This run uses the ASAP7 PDK with modified .lib files. The gates' delay, capacitance and power values were changed, so the results differ from those of the original ASAP7. The other PDK files (.lef, .gds, wire RC) are unchanged.

==> src/rtl/pe_array_ins_issue.sv <==
// Issue sequencer for the PE array IF stage: streams a block of instructions from IMEM
// with latched predication/data-selection bits, a one-entry stall hold register and NOP fill.
module pe_array_ins_issue #(
  parameter int                   INS_WIDTH  = 24,
  parameter int                   ADDR_WIDTH = 10,
  parameter logic [INS_WIDTH-1:0] NOP_WORD   = {INS_WIDTH{1'b0}}
) (
  input  logic                  iClk,
  input  logic                  iReset,
  input  logic                  iCP_Start,
  input  logic [ADDR_WIDTH-1:0] iCP_Start_Addr,
  input  logic [ADDR_WIDTH-1:0] iCP_Length,
  input  logic [1:0]            iCP_Predication,
  input  logic [1:0]            iCP_Data_Selection,
  output logic                  oCP_Busy,
  output logic                  oCP_Done,
  input  logic                  iStall,
  output logic                  oIMEM_Read_En,
  output logic [ADDR_WIDTH-1:0] oIMEM_Addr,
  input  logic [INS_WIDTH-1:0]  iIMEM_Data,
  output logic [INS_WIDTH-1:0]  oIssue_Instruction,
  output logic [1:0]            oIssue_Predication,
  output logic [1:0]            oIssue_Data_Selection,
  output logic                  oIssue_Valid
);

  typedef enum logic [1:0] {
    IDLE  = 2'd0,
    RUN   = 2'd1,
    DRAIN = 2'd2,
    DONE  = 2'd3
  } state_t;

  localparam logic [ADDR_WIDTH-1:0] ZERO_A = {ADDR_WIDTH{1'b0}};
  localparam logic [ADDR_WIDTH-1:0] ONE_A  = {{(ADDR_WIDTH-1){1'b0}}, 1'b1};

  state_t                rState;
  state_t                nextState;
  logic [ADDR_WIDTH-1:0] rAddr;
  logic [ADDR_WIDTH-1:0] rRemain;
  logic [1:0]            rPred;
  logic [1:0]            rSel;
  logic                  rPend;
  logic                  rHoldValid;
  logic [INS_WIDTH-1:0]  rHold;
  logic                  rDone;
  logic                  readEn;
  logic                  issueValid;
  logic                  consume;

  assign issueValid = rHoldValid | rPend;
  assign consume    = issueValid & ~iStall;
  assign readEn     = (rState == RUN) && (rRemain != ZERO_A) && !iStall;

  // Next-state logic; DRAIN may leave in the same cycle the last word is consumed
  always_comb begin
    nextState = rState;
    case (rState)
      IDLE: begin
        if (iCP_Start) begin
          nextState = (iCP_Length != ZERO_A) ? RUN : DONE;
        end else begin
          nextState = IDLE;
        end
      end
      RUN: begin
        if (readEn && (rRemain == ONE_A)) begin
          nextState = DRAIN;
        end else begin
          nextState = RUN;
        end
      end
      DRAIN: begin
        if (!issueValid || consume) begin
          nextState = DONE;
        end else begin
          nextState = DRAIN;
        end
      end
      DONE:    nextState = IDLE;
      default: nextState = IDLE;
    endcase
  end

  // State, block parameters, read pipeline and hold register
  always_ff @(posedge iClk) begin
    if (iReset) begin
      rState     <= IDLE;
      rAddr      <= ZERO_A;
      rRemain    <= ZERO_A;
      rPred      <= 2'b00;
      rSel       <= 2'b00;
      rPend      <= 1'b0;
      rHoldValid <= 1'b0;
      rHold      <= NOP_WORD;
      rDone      <= 1'b0;
    end else begin
      rState <= nextState;
      rDone  <= (rState == DONE);
      rPend  <= readEn;
      if ((rState == IDLE) && iCP_Start) begin
        rAddr   <= iCP_Start_Addr;
        rRemain <= iCP_Length;
        rPred   <= iCP_Predication;
        rSel    <= iCP_Data_Selection;
      end else if (readEn) begin
        rAddr   <= rAddr + ONE_A;
        rRemain <= rRemain - ONE_A;
      end
      // Park the in-flight IMEM word so the issue outputs stay stable while stalled
      if (iStall && rPend && !rHoldValid) begin
        rHold      <= iIMEM_Data;
        rHoldValid <= 1'b1;
      end else if (rHoldValid && !iStall) begin
        rHoldValid <= 1'b0;
      end
    end
  end

  // Issue mux: hold register first, then fresh IMEM data, otherwise NOP
  always_comb begin
    if (rHoldValid) begin
      oIssue_Instruction = rHold;
    end else if (rPend) begin
      oIssue_Instruction = iIMEM_Data;
    end else begin
      oIssue_Instruction = NOP_WORD;
    end
    oIssue_Predication    = issueValid ? rPred : 2'b00;
    oIssue_Data_Selection = issueValid ? rSel  : 2'b00;
  end

  assign oIssue_Valid  = issueValid;
  assign oIMEM_Read_En = readEn;
  assign oIMEM_Addr    = rAddr;
  assign oCP_Busy      = (rState != IDLE);
  assign oCP_Done      = rDone;

endmodule

==> config.mk <==
export PLATFORM = asap7
export DESIGN_NAME = pe_array_ins_issue
export DESIGN_NICKNAME = d
export VERILOG_FILES = /design/src/rtl/pe_array_ins_issue.sv
export SDC_FILE = /design/constraint.sdc
export NUM_CORES = 1
export LEC_CHECK = 0
export ABC_CLOCK_PERIOD_IN_PS = 200
export BC_NLDM_LIB_FILES = /design/modified/asap7sc7p5t_AO_RVT_FF_nldm_211120.lib /design/modified/asap7sc7p5t_INVBUF_RVT_FF_nldm_220122.lib /design/modified/asap7sc7p5t_OA_RVT_FF_nldm_211120.lib /design/modified/asap7sc7p5t_SIMPLE_RVT_FF_nldm_211120.lib /design/modified/asap7sc7p5t_SEQ_RVT_FF_nldm_220123.lib
export BUFFER_PORTS_ARGS = -buffer_cell BUFx2_ASAP7_75t_R
export CAP_MARGIN = 20
export CORE_MARGIN = 1
export CORE_UTILIZATION = 50
export CORNER = BC
export CTS_CLUSTER_DIAMETER = 50
export DETAILED_ROUTE_END_ITERATION = 7
export HOLD_SLACK_MARGIN = 6.0
export PLACE_DENSITY = 0.76
export SLEW_MARGIN = 10
export SYNTH_ARGS = -nofsm -noshare
export SYNTH_HDL_FRONTEND = slang
export SYNTH_SLANG_ARGS = --single-unit
==> constraint.sdc <==
# times in ps, capacitances in fF
create_clock -name iClk -period 200 [get_ports iClk]
set_input_delay 40 -clock iClk [delete_from_list [all_inputs] [get_ports iClk]]
set_output_delay 40 -clock iClk [all_outputs]
set_load 0.5 [all_outputs]
==> asap7_excerpts/config.mk <==
# From asap7/config.mk (excerpt)
# The design's config.mk overrides what is set with ?=.
export DONT_USE_CELLS          = *x1p*_ASAP7* *xp*_ASAP7*
export DONT_USE_CELLS          += SDF* ICG*
export PLACE_DENSITY ?= 0.60
export MIN_ROUTING_LAYER       ?= M2
export MIN_CLK_ROUTING_LAYER   ?= M4
export MAX_ROUTING_LAYER       ?= M7
==> asap7_excerpts/tech.lef <==
# From asap7/lef/asap7_tech_1x_201209.lef (excerpt)
LAYER M1
  TYPE ROUTING ;
  DIRECTION VERTICAL ;
  PITCH 0.036 ;
  WIDTH 0.018 ;
END M1
LAYER M2
  TYPE ROUTING ;
  DIRECTION HORIZONTAL ;
  WIDTH 0.018 ;
  PITCH 0.045 0.036 ;
END M2
LAYER M3
  TYPE ROUTING ;
  DIRECTION VERTICAL ;
  PITCH 0.036 ;
  WIDTH 0.018 ;
END M3
LAYER M4
  TYPE ROUTING ;
  DIRECTION HORIZONTAL ;
  PITCH 0.048 ;
  WIDTH 0.024 ;
END M4
LAYER M5
  TYPE ROUTING ;
  DIRECTION VERTICAL ;
  PITCH 0.048 ;
  WIDTH 0.024 ;
END M5
LAYER M6
  TYPE ROUTING ;
  DIRECTION HORIZONTAL ;
  PITCH 0.064 ;
  WIDTH 0.032 ;
END M6
LAYER M7
  TYPE ROUTING ;
  DIRECTION VERTICAL ;
  PITCH 0.064 ;
  WIDTH 0.032 ;
  TYPE ROUTING ;
  DIRECTION VERTICAL ;
END M7
# From asap7/lef/asap7sc7p5t_28_R_1x_220121a.lef (excerpt)
SITE asap7sc7p5t
  CLASS CORE ;
  SIZE 0.054 BY 0.270 ;
END asap7sc7p5t
==> asap7_excerpts/setRC.tcl <==
# From asap7/setRC.tcl (excerpt)
# kohm/um and fF/um, for estimates until the routed wires are extracted.
set_layer_rc -layer M2 -resistance 4.62311E-02 -capacitance 1.84542E-01
set_layer_rc -layer M3 -resistance 3.63251E-02 -capacitance 1.53955E-01
set_layer_rc -layer M4 -resistance 2.03083E-02 -capacitance 1.89434E-01
set_layer_rc -layer M5 -resistance 1.93005E-02 -capacitance 1.71593E-01
set_layer_rc -layer M6 -resistance 1.18619E-02 -capacitance 1.76146E-01
set_layer_rc -layer M7 -resistance 1.25311E-02 -capacitance 1.47030E-01
set_wire_rc -signal -resistance 3.23151E-02 -capacitance 1.73323E-01
set_wire_rc -clock -resistance 5.13971E-02 -capacitance 1.44549E-01
==> asap7_excerpts/modified/cells.lib <==
/* modified .lib: these are not the original PDK's values */
/* Excerpt of the modified library that the flow read. It holds, for a selection of cell families,
   the type with the most instances after synthesis of the first run. It also covers part of the
   worst setup path after synthesis of the first run. Delay tables are given for some arcs of that
   path, cut to the rows and columns near its slews and loads. Of an arc's conditions, only those
   that set its delay on the path are kept. Further tables are examples, with their first few index
   points only. Units and nominal conditions, the same in each file, are given once. Other cells,
   attributes and tables are omitted. */
/* /design/modified/asap7sc7p5t_AO_RVT_FF_nldm_211120.lib (modified) */
library (asap7sc7p5t_AO_RVT_FF_nldm_211120) {
  delay_model : table_lookup;
  capacitive_load_unit (1,ff);
  leakage_power_unit : "1pW";
  time_unit : "1ps";
  voltage_unit : "1V";
  input_threshold_pct_fall : 50;
  input_threshold_pct_rise : 50;
  nom_voltage : 0.77;
  output_threshold_pct_fall : 50;
  output_threshold_pct_rise : 50;
  slew_lower_threshold_pct_fall : 10;
  slew_lower_threshold_pct_rise : 10;
  slew_upper_threshold_pct_fall : 90;
  slew_upper_threshold_pct_rise : 90;
  lu_table_template (delay_template_7x7_x1) {
    variable_1 : input_net_transition;
    variable_2 : total_output_net_capacitance;
  }
  cell (AO22x1_ASAP7_75t_R) {
    area : 0.13122;
    leakage_power () {
      value : 126.505;
    }
    pin (Y) {
      direction : output;
      function : "(A1 * A2) + (B1 * B2)";
    }
    pin (A1) {
      direction : input;
      capacitance : 0.41097;
    }
    pin (A2) {
      direction : input;
      capacitance : 0.446582;
    }
    pin (B1) {
      direction : input;
      capacitance : 0.435091;
    }
    pin (B2) {
      direction : input;
      capacitance : 0.461468;
    }
  }
  cell (AO32x2_ASAP7_75t_R) {
    area : 0.13122;
    pin (Y) {
      direction : output;
      function : "(A1 * A2 * A3) + (B1 * B2)";
      timing () {
        related_pin : "B1";
        timing_sense : positive_unate;
        timing_type : combinational;
        when : "(A1 * A2 * !A3 * B2)";
        cell_rise (delay_template_7x7_x1) {
          index_1 ("5, 10");
          index_2 ("1.44, 2.88, 5.76");
          values ( \
            "23.6858, 27.1955, 32.9206", \
            "25.3578, 28.8835, 34.5468" \
          );
        }
      }
    }
    pin (A1) {
      direction : input;
      capacitance : 0.556303;
    }
    pin (A2) {
      direction : input;
      capacitance : 0.464849;
    }
    pin (A3) {
      direction : input;
      capacitance : 0.512043;
    }
    pin (B1) {
      direction : input;
      capacitance : 0.482485;
    }
    pin (B2) {
      direction : input;
      capacitance : 0.439195;
    }
  }
}
/* /design/modified/asap7sc7p5t_INVBUF_RVT_FF_nldm_220122.lib (modified) */
library (asap7sc7p5t_INVBUF_RVT_FF_nldm_211120) {
  lu_table_template (delay_template_7x7_x1) {
    variable_1 : input_net_transition;
    variable_2 : total_output_net_capacitance;
  }
  cell (BUFx12f_ASAP7_75t_R) {
    area : 0.26244;
    pin (Y) {
      direction : output;
      function : "A";
      timing () {
        related_pin : "A";
        timing_sense : positive_unate;
        timing_type : combinational;
        cell_rise (delay_template_7x7_x1) {
          index_1 ("10, 20, 40");
          index_2 ("5.76, 11.52");
          values ( \
            "13.9546, 15.9027", \
            "16.5672, 18.5378", \
            "20.1477, 22.151" \
          );
        }
      }
    }
    pin (A) {
      direction : input;
      capacitance : 2.05538;
    }
  }
  cell (BUFx2_ASAP7_75t_R) {
    area : 0.0729;
    leakage_power () {
      value : 167.869;
    }
    pin (Y) {
      direction : output;
      function : "A";
    }
    pin (A) {
      direction : input;
      capacitance : 0.455863;
    }
  }
  cell (INVx1_ASAP7_75t_R) {
    area : 0.04374;
    leakage_power () {
      value : 34.5732;
    }
    pin (Y) {
      direction : output;
      function : "!A";
      timing () {
        related_pin : "A";
        timing_sense : negative_unate;
        timing_type : combinational;
        cell_rise (delay_template_7x7_x1) {
          index_1 ("5, 10");
          index_2 ("0.72, 1.44, 2.88");
          values ( \
            "5.19954, 7.1766, 11.048", \
            "6.6792, 8.86013, 12.7141" \
          );
        }
      }
    }
    pin (A) {
      direction : input;
      capacitance : 0.731576;
    }
  }
}
/* /design/modified/asap7sc7p5t_OA_RVT_FF_nldm_211120.lib (modified) */
library (asap7sc7p5t_OA_RVT_FF_nldm_211120) {
  lu_table_template (delay_template_7x7_x1) {
    variable_1 : input_net_transition;
    variable_2 : total_output_net_capacitance;
  }
  power_lut_template (power_template_7x7_x1) {
    variable_1 : input_transition_time;
    variable_2 : total_output_net_capacitance;
  }
  cell (OA211x2_ASAP7_75t_R) {
    area : 0.11664;
    leakage_power () {
      value : 143.93;
    }
    pin (Y) {
      direction : output;
      function : "(A1 * B * C) + (A2 * B * C)";
      internal_power () {
        related_pin : "C";
        when : "(!A1 * A2 * B)";
        rise_power (power_template_7x7_x1) {
          index_1 ("5, 10");
          index_2 ("1.44, 2.88");
          values ( \
            "0.341038, 0.349954", \
            "0.337875, 0.346489" \
          );
        }
      }
    }
    pin (A1) {
      direction : input;
      capacitance : 0.573636;
    }
    pin (A2) {
      direction : input;
      capacitance : 0.604644;
    }
    pin (B) {
      direction : input;
      capacitance : 0.463238;
    }
    pin (C) {
      direction : input;
      capacitance : 0.474097;
    }
  }
  cell (OA33x2_ASAP7_75t_R) {
    area : 0.1458;
    pin (Y) {
      direction : output;
      function : "(A1 * B1) + (A1 * B2) + (A1 * B3) + (A2 * B1) + (A2 * B2) + (A2 * B3) + (A3 * B1) + (A3 * B2) + (A3 * B3)";
      timing () {
        related_pin : "B2";
        timing_sense : positive_unate;
        timing_type : combinational;
        when : "(A1 * !A2 * !A3 * !B1 * !B3)";
        cell_rise (delay_template_7x7_x1) {
          index_1 ("5, 10");
          index_2 ("1.44, 2.88");
          values ( \
            "16.6899, 19.0725", \
            "17.9169, 20.3086" \
          );
        }
      }
    }
    pin (A1) {
      direction : input;
      capacitance : 0.613243;
    }
    pin (A2) {
      direction : input;
      capacitance : 0.582371;
    }
    pin (A3) {
      direction : input;
      capacitance : 0.650355;
    }
    pin (B1) {
      direction : input;
      capacitance : 0.649607;
    }
    pin (B2) {
      direction : input;
      capacitance : 0.629017;
    }
    pin (B3) {
      direction : input;
      capacitance : 0.687817;
    }
  }
}
/* /design/modified/asap7sc7p5t_SIMPLE_RVT_FF_nldm_211120.lib (modified) */
library (asap7sc7p5t_SIMPLE_RVT_FF_nldm_250407) {
  lu_table_template (delay_template_7x7) {
    variable_1 : input_net_transition;
    variable_2 : total_output_net_capacitance;
  }
  power_lut_template (power_template_7x7) {
    variable_1 : input_transition_time;
    variable_2 : total_output_net_capacitance;
  }
  cell (AND3x1_ASAP7_75t_R) {
    area : 0.08748;
    cell_leakage_power : 76.0891;
    leakage_power () {
      value : 76.0891;
    }
    pin (Y) {
      direction : output;
      function : "(A * B * C)";
    }
    pin (A) {
      direction : input;
      capacitance : 0.692521;
    }
    pin (B) {
      direction : input;
      capacitance : 0.649194;
    }
    pin (C) {
      direction : input;
      capacitance : 0.684142;
    }
  }
  cell (AND3x4_ASAP7_75t_R) {
    area : 0.20412;
    pin (Y) {
      direction : output;
      function : "(A * B * C)";
      timing () {
        related_pin : "B";
        timing_sense : positive_unate;
        timing_type : combinational;
        cell_rise (delay_template_7x7) {
          index_1 ("10, 20, 40");
          index_2 ("2.88, 5.76");
          values ( \
            "26.7631, 30.4513", \
            "29.3849, 33.0621", \
            "33.4484, 37.2003" \
          );
        }
      }
    }
    pin (A) {
      direction : input;
      capacitance : 1.15038;
    }
    pin (B) {
      direction : input;
      capacitance : 1.10315;
    }
    pin (C) {
      direction : input;
      capacitance : 1.14076;
    }
  }
  cell (AND4x1_ASAP7_75t_R) {
    area : 0.10206;
    pin (Y) {
      direction : output;
      function : "(A * B * C * D)";
      timing () {
        related_pin : "A";
        timing_sense : positive_unate;
        timing_type : combinational;
        cell_rise (delay_template_7x7) {
          index_1 ("20, 40");
          index_2 ("0.72, 1.44");
          values ( \
            "28.4789, 32.0675", \
            "33.209, 36.8654" \
          );
        }
      }
    }
    pin (A) {
      direction : input;
      capacitance : 0.697045;
    }
    pin (B) {
      direction : input;
      capacitance : 0.650691;
    }
    pin (C) {
      direction : input;
      capacitance : 0.648838;
    }
    pin (D) {
      direction : input;
      capacitance : 0.667859;
    }
  }
  cell (NAND2x1_ASAP7_75t_R) {
    area : 0.08748;
    cell_leakage_power : 84.7064;
    leakage_power () {
      value : 84.7064;
    }
    pin (Y) {
      direction : output;
      function : "(!A) + (!B)";
      timing () {
        related_pin : "A";
        timing_sense : negative_unate;
        timing_type : combinational;
        cell_rise (delay_template_7x7) {
          index_1 ("5, 10");
          index_2 ("0.72, 1.44, 2.88");
          values ( \
            "8.60798, 10.8305, 15.1507", \
            "10.4273, 12.6631, 17.0127" \
          );
        }
      }
      internal_power () {
        related_pin : "B";
        rise_power (power_template_7x7) {
          index_1 ("5, 10, 20");
          index_2 ("0.72, 1.44");
          values ( \
            "0.258992, 0.283162", \
            "0.236216, 0.257186", \
            "0.228164, 0.240709" \
          );
        }
      }
    }
    pin (A) {
      direction : input;
      capacitance : 1.11135;
    }
    pin (B) {
      direction : input;
      capacitance : 1.11297;
    }
  }
  cell (NOR2x1_ASAP7_75t_R) {
    area : 0.08748;
    cell_leakage_power : 69.2681;
    leakage_power () {
      value : 69.2681;
    }
    pin (Y) {
      direction : output;
      function : "(!A * !B)";
      timing () {
        related_pin : "A";
        timing_sense : negative_unate;
        timing_type : combinational;
        cell_rise (delay_template_7x7) {
          index_1 ("5, 10, 20");
          index_2 ("0.72, 1.44, 2.88");
          values ( \
            "6.38392, 8.16131, 11.6376", \
            "7.53061, 9.36473, 12.8585", \
            "9.00791, 11.1947, 15.0768" \
          );
        }
      }
    }
    pin (A) {
      direction : input;
      capacitance : 0.947813;
    }
    pin (B) {
      direction : input;
      capacitance : 0.960645;
    }
  }
  cell (OR3x1_ASAP7_75t_R) {
    area : 0.08748;
    cell_leakage_power : 115.035;
    leakage_power () {
      value : 115.035;
    }
    pin (Y) {
      direction : output;
      function : "(A) + (B) + (C)";
      timing () {
        related_pin : "A";
        timing_sense : positive_unate;
        timing_type : combinational;
        cell_rise (delay_template_7x7) {
          index_1 ("5, 10");
          index_2 ("0.72, 1.44, 2.88");
          values ( \
            "10.1852, 12.3074, 16.2851", \
            "11.62, 13.7449, 17.7303" \
          );
        }
      }
    }
    pin (A) {
      direction : input;
      capacitance : 0.588326;
    }
    pin (B) {
      direction : input;
      capacitance : 0.551868;
    }
    pin (C) {
      direction : input;
      capacitance : 0.581641;
    }
  }
}
/* /design/modified/asap7sc7p5t_SEQ_RVT_FF_nldm_220123.lib (modified) */
library (asap7sc7p5t_SEQ_RVT_FF_nldm_220123) {
  lu_table_template (delay_template_7x7) {
    variable_1 : input_net_transition;
    variable_2 : total_output_net_capacitance;
  }
  power_lut_template (passive_power_template_7x1) {
    variable_1 : input_transition_time;
  }
  cell (DFFHQNx1_ASAP7_75t_R) {
    area : 0.2916;
    leakage_power () {
      value : 147.684;
    }
    pin (QN) {
      direction : output;
      function : "IQN";
      timing () {
        related_pin : "CLK";
        timing_sense : non_unate;
        timing_type : rising_edge;
        cell_rise (delay_template_7x7) {
          index_1 ("5, 10, 20");
          index_2 ("1.44, 2.88, 5.76");
          values ( \
            "31.5233, 36.153, 43.9021", \
            "32.8264, 37.4614, 45.2279", \
            "35.0412, 39.6701, 47.4205" \
          );
        }
      }
    }
    pin (CLK) {
      direction : input;
      capacitance : 0.53767;
      internal_power () {
        when : "(!D * !QN)";
        fall_power (passive_power_template_7x1) {
          index_1 ("5, 10, 20");
          values ( \
            "1.06571, 1.05711, 1.04945" \
          );
        }
      }
    }
    pin (D) {
      direction : input;
      capacitance : 0.639991;
    }
    ff (IQN,IQNN) {
      clocked_on : "CLK";
      next_state : "!D";
    }
  }
}
# results with the modified .lib
### Yosys cells after proc, flatten, opt, wreduce, memory -nomap -nowiden

Cells that the tools add are included.
Widths: inputs -> output; s select.

* register bits: 53
* output and inout port bits: 42

* add/sub/neg operators: 2
* eq/ne operators: 4
* multiplexer cells: 15
* bitwise logic cells: 3
* reductions and logical operators: 17

Operator list (count)
* $mux 24: 2
* $mux 10: 4
* $reduce_bool 10->1: 2
* $add 10x1->10 const B: 1
* $eq 10x1->1 const B: 1
* $mux 2: 5
* $sub 10x1->10 const B: 1
* $pmux 2 s4: 1
* $logic_and 1x1->1: 7
* $reduce_bool 2->1: 3
* $eq 2x2->1 const B: 2
* $logic_not 1->1: 3
* $mux 1: 3
* $eq 2x1->1 const B: 1
* $logic_not 2->1: 1
* $and 1x1->1: 1
* $logic_or 1x1->1: 1
* $not 1->1: 1
* $or 1x1->1: 1

### Logic depth before layout (Yosys ltp)

Gate-level depths: netlist of the first run.

* word-level depth: 6
* depth in mapped cells: 7
* gate-level depth less buffers: 4

### Worst setup path before layout of the first run

Ideal clock, no wire load.

* path type: register to register
* from: register rRemain[2]
* to: register rAddr[2] (netlist: oIMEM_Addr[2])
* setup time: 13.1 ps
* arrival time: 168.8 ps
* data required time: 186.9 ps
* slack: 18.1 ps
* stages on the path, launching flop included: 7
* buffers on the path: 2
* path through: DFFHQNx1 > AND4x1 > BUFx6f > AND3x4 > BUFx12f > OA33x2 > AO32x2

* longest elaborated chain between the ends: 4

Ends and longest elaborated chain
* from (decl): RTL line 40 `logic [ADDR_WIDTH-1:0] rRemain;`
* from (signal assigned): RTL line 103 `rRemain <= iCP_Length;`
* from (signal assigned): RTL line 108 `rRemain <= rRemain - ONE_A;`
* $reduce_bool 10->1: RTL line 53 `assign readEn = (rState == RUN) && (rRemain != ZERO_A) && !iStall;`
* $logic_and 1x1->1 (2 in series): RTL line 53
* $reduce_bool 2->1 (no source line)
* to (signal assigned): RTL line 102 `rAddr <= iCP_Start_Addr;`
* to (signal assigned): RTL line 107 `rAddr <= rAddr + ONE_A;`
* to (decl): RTL line 39 `logic [ADDR_WIDTH-1:0] rAddr;`

Every way passes these cells.
A chain may end at the register's enable or synchronous reset.

### Worst setup path after layout of the first run

* from: register rRemain[8]
* to: output oIMEM_Read_En

* longest elaborated chain between the ends: 3

Ends and longest elaborated chain
* $reduce_bool 10->1: RTL line 53
* $logic_and 1x1->1 (2 in series): RTL line 53
* to (decl): RTL line 18 `output logic oIMEM_Read_En,`

Every way passes these cells.

### Cells and area after synthesis of the first run, for the excerpt's cell types

Instances and area
* DFFHQNx1: count 53, total area 15.455 sq um
* INVx1: count 51, total area 2.231 sq um
* OA211x2: count 35, total area 4.082 sq um
* NAND2x1: count 34, total area 2.974 sq um
* BUFx2: count 20, total area 1.458 sq um
* AO22x1: count 18, total area 2.362 sq um
* AND3x1: count 18, total area 1.575 sq um
* NOR2x1: count 12, total area 1.050 sq um
* OR3x1: count 9, total area 0.787 sq um
* OA33x2: count 5, total area 0.729 sq um
* AO32x2: count 4, total area 0.525 sq um
* AND4x1: count 4, total area 0.408 sq um
* BUFx12f: count 1, total area 0.262 sq um
* AND3x4: count 1, total area 0.204 sq um
* other types (26): count 97, total area 11.168 sq um
* all cells: count 362, total area 45.271 sq um

### Cell delays on the worst setup path before layout of the first run

Ideal clock, no wire load.

* path type: register to register
* launch clock arrival: 0.0 ps

Arcs
* DFFHQNx1: pins CLK to QN, edges rise to rise, input slew 0.0 ps, output load 4.06 fF, arc delay 38.0 ps
* AND4x1: pins A to Y, edges rise to rise, input slew 27.6 ps, output load 1.05 fF, arc delay 32.0 ps
* BUFx6f: pins A to Y, edges rise to rise, input slew 15.8 ps, output load 6.74 fF, arc delay 17.3 ps
* AND3x4: pins B to Y, edges rise to rise, input slew 10.8 ps, output load 3.76 fF, arc delay 28.1 ps
* BUFx12f: pins A to Y, edges rise to rise, input slew 14.9 ps, output load 6.50 fF, arc delay 15.5 ps
* OA33x2: pins B2 to Y, edges rise to rise, input slew 8.0 ps, output load 0.48 fF, arc delay 15.8 ps
* AO32x2: pins B1 to Y, edges rise to rise, input slew 6.1 ps, output load 0.64 fF, arc delay 22.1 ps

* arrival time: 168.8 ps
* data required time: 186.9 ps
* slack: 18.1 ps

# results with the modified .lib
==> results of run 1 <==
[area by class of cell]
class                      instances  area, µm²
fill                             512       30.4
multi-input combinational        228       25.3
sequential                        53       15.5
timing repair buffer             125       10.4
inverter                          53       2.41
tap                               68       1.98
clock inverter                     3      0.496
clock buffer                       5      0.365
[repair_timing]
item,4_1_cts,5_1_grt
setup buffers,11,1
pin swaps,9,16
setup endpoints to repair,26,29
cloned,0,2
gates resized for setup,34,8
[cell usage in the layout, fill, tap and decap left out, types with 4 or more instances in the layout]
| cell | Yosys | layout |
|---|---|---|
| BUFx3 | 4 | 47 |
| OA21x2 | 9 | 9 |
| AND2x2 | 14 | 13 |
| NAND2x1 | 34 | 34 |
| OR4x1 | 6 | 6 |
| AND5x1 | 5 | 5 |
| BUFx6f | 3 | 8 |
| OAI21x1 | 4 | 4 |
| OR3x1 | 9 | 9 |
| INVx1 | 51 | 50 |
| AOI211x1 | 4 | 4 |
| AO32x2 | 4 | 4 |
| OA33x2 | 5 | 5 |
| AO22x1 | 18 | 15 |
| AND4x2 | 3 | 4 |
| BUFx2 | 20 | 75 |
| OA211x2 | 35 | 35 |
| NOR2x1 | 12 | 12 |
| DFFHQNx1 | 53 | 50 |
| AO32x1 | 6 | 6 |
| AND3x1 | 18 | 18 |
| AO21x1 | 14 | 14 |
[worst max-delay path: cells and delay by family (launching register included)]
family | cells | cell delay, ps
simple gates | 3 | 72
flops | 1 | 39
buf+inv | 1 | 13
[metrics by stage]
step	hold WS [ps]	util
6_report	7.62	0.650
5_1_grt	6.23	0.650
4_1_cts	8.29	0.644
3_5_place_dp	40.6	0.615
3_3_place_gp	39.5	0.615
2_1_floorplan	37.7	-
[power by group]
part,switching (µW),total [µW],internal [µW]
registers,19.2,653,634
logic,144,331,187
clock network,151,215,64.3
[per-layer routing]
layer	wire (µm)	vias up	GRT usage
M1	-	1506	-
M2	403	2052	0.218
M7	0	-	0
M6	0	0	0
M4	97	69	0.0248
M5	56	0	0.0359
M3	482	285	0.176
[cell usage after synthesis, types with 4 or more instances]
cell type / number / area (µm²)
BUFx2: 20 / 1.46
OR4x1: 6 / 0.612
AO22x1: 18 / 2.36
NAND2x1: 34 / 2.97
AO32x1: 6 / 0.700
OA211x2: 35 / 4.08
NOR2x1: 12 / 1.05
DFFHQNx1: 53 / 15.5
AO21x1: 14 / 1.22
OA21x2: 9 / 0.919
OAI21x1: 4 / 0.467
OR3x1: 9 / 0.787
BUFx3: 4 / 0.350
AND4x1: 4 / 0.408
INVx1: 51 / 2.23
AO32x2: 4 / 0.525
AND2x2: 14 / 1.22
OA33x2: 5 / 0.729
AND5x1: 5 / 0.583
AOI211x1: 4 / 0.700
AND3x1: 18 / 1.57
[final timing paths]
path         cells after the start          start            end
min reg2reg                      2  oIMEM_Addr[3]  oIMEM_Addr[3]
max                              4     rRemain[8]  oIMEM_Read_En
max reg2reg                      6     rRemain[8]  oIMEM_Addr[7]
min                              3  iCP_Length[5]     rRemain[5]
[flip-flops by register name, indices dropped and copies added, names as in the netlist]
signal	cells
oCP_Done	1
oIMEM_Addr	10
rHold	24
rHoldValid	1
rPend	1
rPred	2
rRemain	10
rSel	2
rState	2
[cell families after synthesis]
family | share of synthesized area
and+or+nand+nor | 0.251
AOI/OAI and AO/OA | 0.295
buffers and inverters | 0.113
DFF | 0.341
==> flow_summary.json, run 1 <==
{
  "status": "complete, but fails checks",
  "failed_checks": "negative setup slack",
  "slowest_delay_ps": 40,
  "synthDistinctLibCells": 40,
  "setup_ws_ps": -11.6,
  "drt_first_pass_iters": 4,
  "finalSetupViolCount": 30,
  "postLayoutCellArea_um2": 56.4,
  "yosysWarnings": 1,
  "h-tree-depth": 2,
  "synthArstFlopShare": 0,
  "dpl_worst_slack_ps": 11.9,
  "overflow": 0,
  "hold_path_class": "in2reg",
  "rsz0062_at_grt": "true",
  "finalHoldViolCount": 0,
  "clock_skew_ps": 5.61,
  "syn2layout_area_growth_pct": 24.5,
  "die_x_um": 11.5,
  "cts-root-buf": "BUFx2",
  "grt_pass1_wl_mm": 1.67,
  "synth_ff_type": "DFFHQNx1",
  "drc": 0,
  "fp-row-count": 34,
  "slew_viol_final": 0,
  "crit_required_ps": 160,
  "die_h_um": 11.5,
  "drtIter0Drc": 92,
  "place_inst": 513,
  "setup-tns-final_ps": -219,
  "clk_pin_slew_worst_paths_ps": 43,
  "drt_wl_total_mm": 1.04,
  "vias": 3912,
  "tightest_slew_ps": 81.4,
  "drive_gt1_frac": 0.484,
  "cts_tree": "done",
  "grt_max_degree": 49,
  "syn_avg_cell_area_um2": 0.125,
  "syn_inst": 362,
  "postRouteAntennaNets": 0,
  "dp_hpwl_um": 739,
  "grt_pass1_vias": 3585,
  "nNetsFinal": 518,
  "cp.arrival_ps": 172,
  "cp-end-kind": "primary output",
  "start_util": 0.522,
  "slew_headroom": 0.745,
  "fp.coreArea_um2": 86.8,
  "cts_buffer_depth": 2,
  "grt_usage": 0.0927,
  "die_area_um2": 133,
  "fin_cells": 535,
  "netlist_area_um2": 45.3,
  "rrSetupSlack_ps": 3,
  "cp_slowest_cell": "AND4x2",
  "p_per_area_nw_per_um2": 21300,
  "criticalPathCategory": "reg2out",
  "yosys_register_bits": 53,
  "avgViaCountPerCell": 7.31,
  "total_power_uw": 1200,
  "cap_violations": 0,
  "final.period_utilization": 1.06,
  "ir_drop_v": 0.00513,
  "gp_congestion": 0.561,
  "fmaxAchievable_ghz": 4.73,
  "ctsHoldBuffers": 0,
  "finalCriticalPeriod_ps": 212,
  "p_leak_uw": 0.0516,
  "numCtsBuffers": 5,
  "postSynthNetCount": 414,
  "port_buffers": 93,
  "crit_path_cell_trace": "AND4x2, NAND3x2, AND2x2, BUFx3",
  "critPathMaxFanout": 2,
  "ios": 94,
  "wl_per_cell_um": 1.94,
  "synth-seq-area-share": 0.341,
  "cts_sinks": 53,
  "place_area_um2": 53.3,
  "critPathLaunchType": "register",
  "diodes": 0,
  "insertion_delay_ps": 47
}
Note: power is estimated with default switching activity, not from simulation.
==> run 2, diff against run 1 <==
--- a/config.mk
+++ b/config.mk
@@ -14,6 +14,7 @@
 export CORNER = BC
 export CTS_CLUSTER_DIAMETER = 50
 export DETAILED_ROUTE_END_ITERATION = 7
+export GPL_TIMING_DRIVEN = 0
 export HOLD_SLACK_MARGIN = 6.0
 export PLACE_DENSITY = 0.76
 export SLEW_MARGIN = 10
# results with the modified .lib
==> run 2 against run 1 <==
Routed wire length rose by 9.7%. Final cell count up 4.5%. The flow still finishes with violations (negative setup slack). Global-route usage is 0.82 points higher. Register-to-register slack worse by 2 ps. Core utilization up 3.1 points. Largest cell class unchanged.
==> flow_summary.json, run 2 (synthesis gave the netlist of run 1 again) <==
{
  "h-tree-depth": 2,
  "cts_tree": "done",
  "fmaxAchievable_ghz": 4.74,
  "crit_required_ps": 160,
  "die_h_um": 11.5,
  "hold_end": "oIMEM_Addr[9]",
  "start_util": 0.522,
  "status": "complete, but fails checks",
  "critPathMaxFanout": 10,
  "postRouteAntennaNets": 0,
  "cts-root-buf": "BUFx2",
  "seq_area_um2": 15.5,
  "r2r_start": "rState[1]",
  "final.period_utilization": 1.06,
  "rsz0062_at_grt": "true",
  "drive_gt1_frac": 0.538,
  "finalCriticalPeriod_ps": 211,
  "insertion_delay_ps": 45,
  "top_register": "rHold",
  "p_switching_uw": 317,
  "fp.coreArea_um2": 86.8,
  "port_buffers": 93,
  "dp_hpwl_um": 824,
  "total_power_uw": 1220,
  "drt_first_pass_iters": 4,
  "nNetsFinal": 542,
  "finalSetupViolCount": 23,
  "vias": 4047,
  "diodes": 0,
  "ctsHoldBuffers": 0,
  "grt_pass1_wl_mm": 1.76,
  "layout_common_cells": "BUFx2 (83), BUFx3 (56), DFFHQNx1 (50)",
  "grt_usage": 0.101,
  "numCtsBuffers": 5,
  "rrSetupSlack_ps": 0.7,
  "finalHoldViolCount": 0,
  "cts_buffer_depth": 2,
  "avgViaCountPerCell": 7.24,
  "power.share.clock": 0.166,
  "cp-end-kind": "primary output",
  "p_leak_uw": 0.0591,
  "die_x_um": 11.5,
  "fp-row-count": 34,
  "rr_worst_depth": 7,
  "criticalPathCategory": "reg2out",
  "holdWs_ps": 6.99,
  "drc": 0,
  "nFillCells": 496,
  "seqPwrFrac": 0.534,
  "pwr-share-comb": 0.300,
  "p_per_area_nw_per_um2": 20700,
  "ios": 94,
  "slew_headroom": 0.858,
  "hold_path_class": "in2reg",
  "clk_pin_slew_worst_paths_ps": 42,
  "cap_violations": 0,
  "multi_input_area_um2": 25.5,
  "die_area_um2": 133,
  "timing.rr.end": "oIMEM_Addr[4]",
  "overflow": 0,
  "grt_max_degree": 18,
  "min_path_cells": 3,
  "hp-start": "iCP_Start_Addr[9]",
  "slew_viol_final": 0,
  "switching_share": 0.260,
  "drtIter0Drc": 130,
  "layout_commonest_cell": "BUFx2",
  "cp.arrival_ps": 171,
  "clock_skew_ps": 4.57,
  "critPathLaunchType": "register",
  "drt_wl_total_mm": 1.14,
  "setup-tns-final_ps": -137,
  "largest_reg_flops": 24,
  "grt_pass1_vias": 3692,
  "setup_ws_ps": -11.2,
  "wl_per_cell_um": 2.04,
  "failed_checks": "negative setup slack",
  "ir_drop_v": 0.00630,
  "tightest_slew_ps": 45.4,
  "cts_sinks": 53,
  "syn2layout_area_growth_pct": 30.5,
  "gp_congestion": 0.571,
  "p_int_uw": 904
}
[run 2: cell count changes in the layout (fill, tap and decap cells not counted), sizes merged]
cell     delta
INV         +1
BUF        +26
AND2        -2
CKINVDC     -1
[run 2: power groups by stage]
stage | registers [µW] | logic (µW) | clock network (µW)
floorplan | 674 | 237 | 0
global placement | 676 | 303 | 0
detailed placement | 676 | 305 | 0
CTS | 651 | 353 | 204
global route | 654 | 378 | 217
finish | 652 | 367 | 203
[run 2: worst max-delay path by stage]
| stage | from | end | slack [ps] | cells after the start |
|---|---|---|---|---|
| final | rState[0] | oIMEM_Read_En | -11 | 5 |
| after global routing | rRemain[4] | oIMEM_Read_En | -17 | 5 |
| after CTS | rRemain[2] | oIMEM_Read_En | -20 | 6 |
| after detailed placement | iStall | oIMEM_Read_En | -6 | 6 |
| after global placement | iStall | oIMEM_Read_En | -5 | 6 |
| after floorplan | rRemain[2] | oIMEM_Addr[2] | 18 | 6 |
[run 2: metrics by stage]
| stage | cell area (µm²) | utilization | instances | setup slack (ps) |
|---|---|---|---|---|
| after detailed placement | 54.0 | 0.623 | 523 | -6.46 |
| final | 59.1 | 0.681 | 559 | -11.2 |
| after CTS | 57.9 | 0.667 | 550 | -20.1 |
| after floorplan | 45.3 | - | 362 | 18.1 |
| after global placement | 54.0 | 0.623 | 523 | -5.31 |
| after global routing | 59.1 | 0.681 | 559 | -17.1 |
[run 2: area by class of cell]
class | instances | share of cell area
Buffer | 29 | 0.0509
Sequential cell | 53 | 0.262
Multi-Input combinational cell | 226 | 0.431
Tap cell | 68 | 0.0336
Clock buffer | 5 | 0.00617
Clock inverter | 3 | 0.00420
Timing Repair Buffer | 122 | 0.171
Inverter | 53 | 0.0407
[run 2: per-layer routing]
metal / global-route usage / part of all wire / routed length, µm / up-vias
M3: 0.194 / 0.46 / 523 / 305
M2: 0.241 / 0.38 / 436 / 2119
M4: 0.0278 / 0.11 / 129 / 71
M5: 0.0297 / 0.046 / 53 / 0
M7: 0 / 0 / 0 / -
M6: 0 / 0 / 0 / 0
M1: - / - / - / 1552
[run 2: what timing repair did]
action / in CTS / in global routing
pin swaps: 28 / 6
cloned: 1 / 1
gates resized for setup: 67 / 18
setup buffers: 18 / 9
setup endpoints to repair: 30 / 36
[run 2: critical path, stage by stage, from the launching register on]
cell and delay [ps]:
DFFHQNx1 40, INVx2 10, AND3x4 27, BUFx6f 17, AND2x4 19, BUFx3 12
==> run 3, diff against run 2 <==
--- a/config.mk
+++ b/config.mk
@@ -5,6 +5,7 @@
 export SDC_FILE = /design/constraint.sdc
 export NUM_CORES = 1
 export LEC_CHECK = 0
+export ABC_AREA = 1
 export ABC_CLOCK_PERIOD_IN_PS = 200
 export BC_NLDM_LIB_FILES = /design/modified/asap7sc7p5t_AO_RVT_FF_nldm_211120.lib /design/modified/asap7sc7p5t_INVBUF_RVT_FF_nldm_220122.lib /design/modified/asap7sc7p5t_OA_RVT_FF_nldm_211120.lib /design/modified/asap7sc7p5t_SIMPLE_RVT_FF_nldm_211120.lib /design/modified/asap7sc7p5t_SEQ_RVT_FF_nldm_220123.lib
 export BUFFER_PORTS_ARGS = -buffer_cell BUFx2_ASAP7_75t_R
# results with the modified .lib
==> run 3 against run 2 <==
The flow still finishes with violations (negative setup slack). Final area grew 0.72%. Setup slack better by 9.8 ps. Sequential power grew 3%. Clock-buffer cell count grew 2. Synthesized cell count increased by 5.8%. Die area rose by 2.1%. Final cell count increased by 3.8%. Fmax increased by 4.9%. Critical path depth unchanged. Combinational power is 18% higher. Critical path type unchanged. Largest power group unchanged. Highest routed layer unchanged.
==> flow_summary.json, run 3 <==
{
  "final.period_utilization": 1.01,
  "nNetsFinal": 561,
  "yosys_register_bits": 53,
  "drc": 0,
  "vias": 3653,
  "synth_most_common_cell": "OA21x2",
  "syn_avg_cell_area_um2": 0.121,
  "drt_wl_total_mm": 1.01,
  "synthDistinctLibCells": 26,
  "wl_per_cell_um": 1.74,
  "p_leak_uw": 0.0559,
  "fmaxAchievable_ghz": 4.97,
  "drt_first_pass_iters": 3,
  "cap_violations": 0,
  "yosysWarnings": 1,
  "critPathMaxFanout": 10,
  "netlist_area_um2": 46.5,
  "cts_sinks": 53,
  "postLayoutCellArea_um2": 59.5,
  "layout_commonest_cell": "BUFx2",
  "dp_hpwl_um": 763,
  "hp-start": "iIMEM_Data[7]",
  "postSynthNetCount": 435,
  "cp-end-kind": "primary output",
  "drive_gt1_frac": 0.549,
  "top_register": "rHold",
  "place_inst": 545,
  "tightest_slew_ps": 51.5,
  "die_x_um": 11.6,
  "nFillCells": 530,
  "synth_largest_area_cell": "DFFHQNx1",
  "cp-endpoint": "oIssue_Instruction[17]",
  "largest_reg_flops": 24,
  "synthTopCellsByArea": "DFFHQNx1 (33%), OA21x2 (18%), AO22x1 (7.1%)",
  "finalHoldViolCount": 0,
  "cp.arrival_ps": 161,
  "failed_checks": "negative setup slack",
  "fp.coreArea_um2": 90.8,
  "cts_tree": "done",
  "place_area_um2": 55.5,
  "start_util": 0.511,
  "synth_commonest_cells": "OA21x2 (82), INVx1 (59), DFFHQNx1 (53)",
  "grt_usage": 0.0914,
  "crit_required_ps": 160,
  "rrSetupSlack_ps": 4,
  "status": "complete, but fails checks",
  "insertion_delay_ps": 44,
  "crit_start": "rHoldValid",
  "rr_worst_depth": 8,
  "die_area_um2": 135,
  "p_per_area_nw_per_um2": 22300,
  "postRouteAntennaNets": 0,
  "finalCriticalPeriod_ps": 201,
  "clock_skew_ps": 4.65,
  "route.m3.wl_um": 485,
  "grt_pass1_wl_mm": 1.64,
  "timing.rr.end": "rRemain[9]",
  "ir_drop_v": 0.00656,
  "slew_viol_final": 0,
  "clk_pin_slew_worst_paths_ps": 37,
  "hold_path_class": "in2reg",
  "h-tree-depth": 2,
  "syn2layout_area_growth_pct": 28.1,
  "cts-root-buf": "BUFx2",
  "syn_inst": 383,
  "numCtsBuffers": 5,
  "diodes": 0,
  "setup_ws_ps": -1.35,
  "utilization": 0.655,
  "wl_m4_um": 85,
  "rsz0062_at_grt": "true",
  "overflow": 0,
  "gp_congestion": 0.530,
  "port_buffers": 92,
  "fp-row-count": 35,
  "critPathLaunchType": "register",
  "multi_input_area_um2": 27.0,
  "seq_area_um2": 15.5,
  "synthArstFlopShare": 0,
  "ctsHoldBuffers": 0,
  "die_h_um": 11.6,
  "wirelength_m2_um": 405,
  "slew_headroom": 0.839,
  "cts_buffer_depth": 2,
  "r2r_start": "rState[1]",
  "finalSetupViolCount": 14,
  "ios": 94,
  "fin_cells": 580,
  "synth_ff_type": "DFFHQNx1",
  "setup-tns-final_ps": -7.33,
  "synth-seq-area-share": 0.333,
  "grt_pass1_vias": 3582,
  "grt_max_degree": 16,
  "drtIter0Drc": 50,
  "yosysTopAreaCellShare": 0.333,
  "criticalPathCategory": "reg2out",
  "avgViaCountPerCell": 6.30,
  "layout_common_cells": "BUFx2 (101), OA21x2 (82), INVx1 (54)"
}
-- run 3: cell types whose count changed after synthesis, moves of 7 or more --
cell | before | now
NOR2x1 | 12 | 35
OAI21x1 | 4 | 20
OA211x2 | 35 | 0
AO22x1 | 18 | 25
OR3x1 | 9 | 0
AOI21x1 | 1 | 9
INVx1 | 51 | 59
NAND2x1 | 34 | 22
OA21x2 | 9 | 82
AND3x1 | 18 | 4
-- run 3: what timing repair did --
action	CTS	global route
pin swaps	7	3
setup buffers	22	6
gates resized for setup	18	16
endpoints found under the setup margin	44	46
hold endpoints to repair	0	0
-- run 3: per-layer routing --
layer | share of wire | track usage
M2 | 0.40 | 0.211
M5 | 0.032 | 0.0211
M6 | 0 | 0
M4 | 0.084 | 0.0260
M3 | 0.48 | 0.186
M7 | 0 | 0
-- run 3: stage by stage --
step | worst slack (ps) | total power (µW) | hold WS, ps
after floorplan | -19.3 | 997 | 39.7
after global placement | -40.7 | 1070 | 40.4
after detailed placement | -43.4 | 1070 | 40.5
after CTS | -0.914 | 1310 | 8.97
after global routing | -9.91 | 1350 | 6.41
final | -1.35 | 1320 | 8.56
-- run 3: how the worst min path moves through the flow --
stage / slack [ps] / depth (start not counted) / endpoint
floorplan: 40 / 2 / rPred[0]
CTS: 9 / 2 / rHold[9]
global placement: 40 / 2 / rSel[1]
detailed placement: 41 / 2 / rSel[0]
global route: 6 / 2 / rHold[21]
finish: 9 / 2 / rHold[7]
-- run 3: power breakdown --
part / total [µW] / internal (µW) / switching [µW] / leakage, µW
combinational: 433 / 238 / 194 / 0.0463
clock: 222 / 93.7 / 128 / 0.00104
sequential: 670 / 646 / 24.2 / 0.00859
-- run 3: critical path: stages (launching register included) --
cell and delay [ps]:
DFFHQNx1 39, INVx2 13, NOR2x2 11, BUFx6f 18
AO22x1 22, BUFx2 14
-- run 3: logic make-up (layout without fill, tap and decap cells) --
kind of cell	after synthesis	count (layout)	synth area share
xor+xnor	4	4	0.0138
compound gates	148	148	0.350
simple gates	94	94	0.202
flops	53	53	0.333
buf+inv	84	211	0.101
-- run 3: final cells by class --
| cell class | instances | share of cell area |
|---|---|---|
| Timing Repair Buffer | 120 | 0.156 |
| Clock inverter | 1 | 0.00123 |
| Clock buffer | 7 | 0.0115 |
| Tap cell | 70 | 0.0343 |
| Sequential cell | 53 | 0.261 |
| Buffer | 21 | 0.0343 |
| Inverter | 62 | 0.0478 |
| Multi-Input combinational cell | 246 | 0.454 |
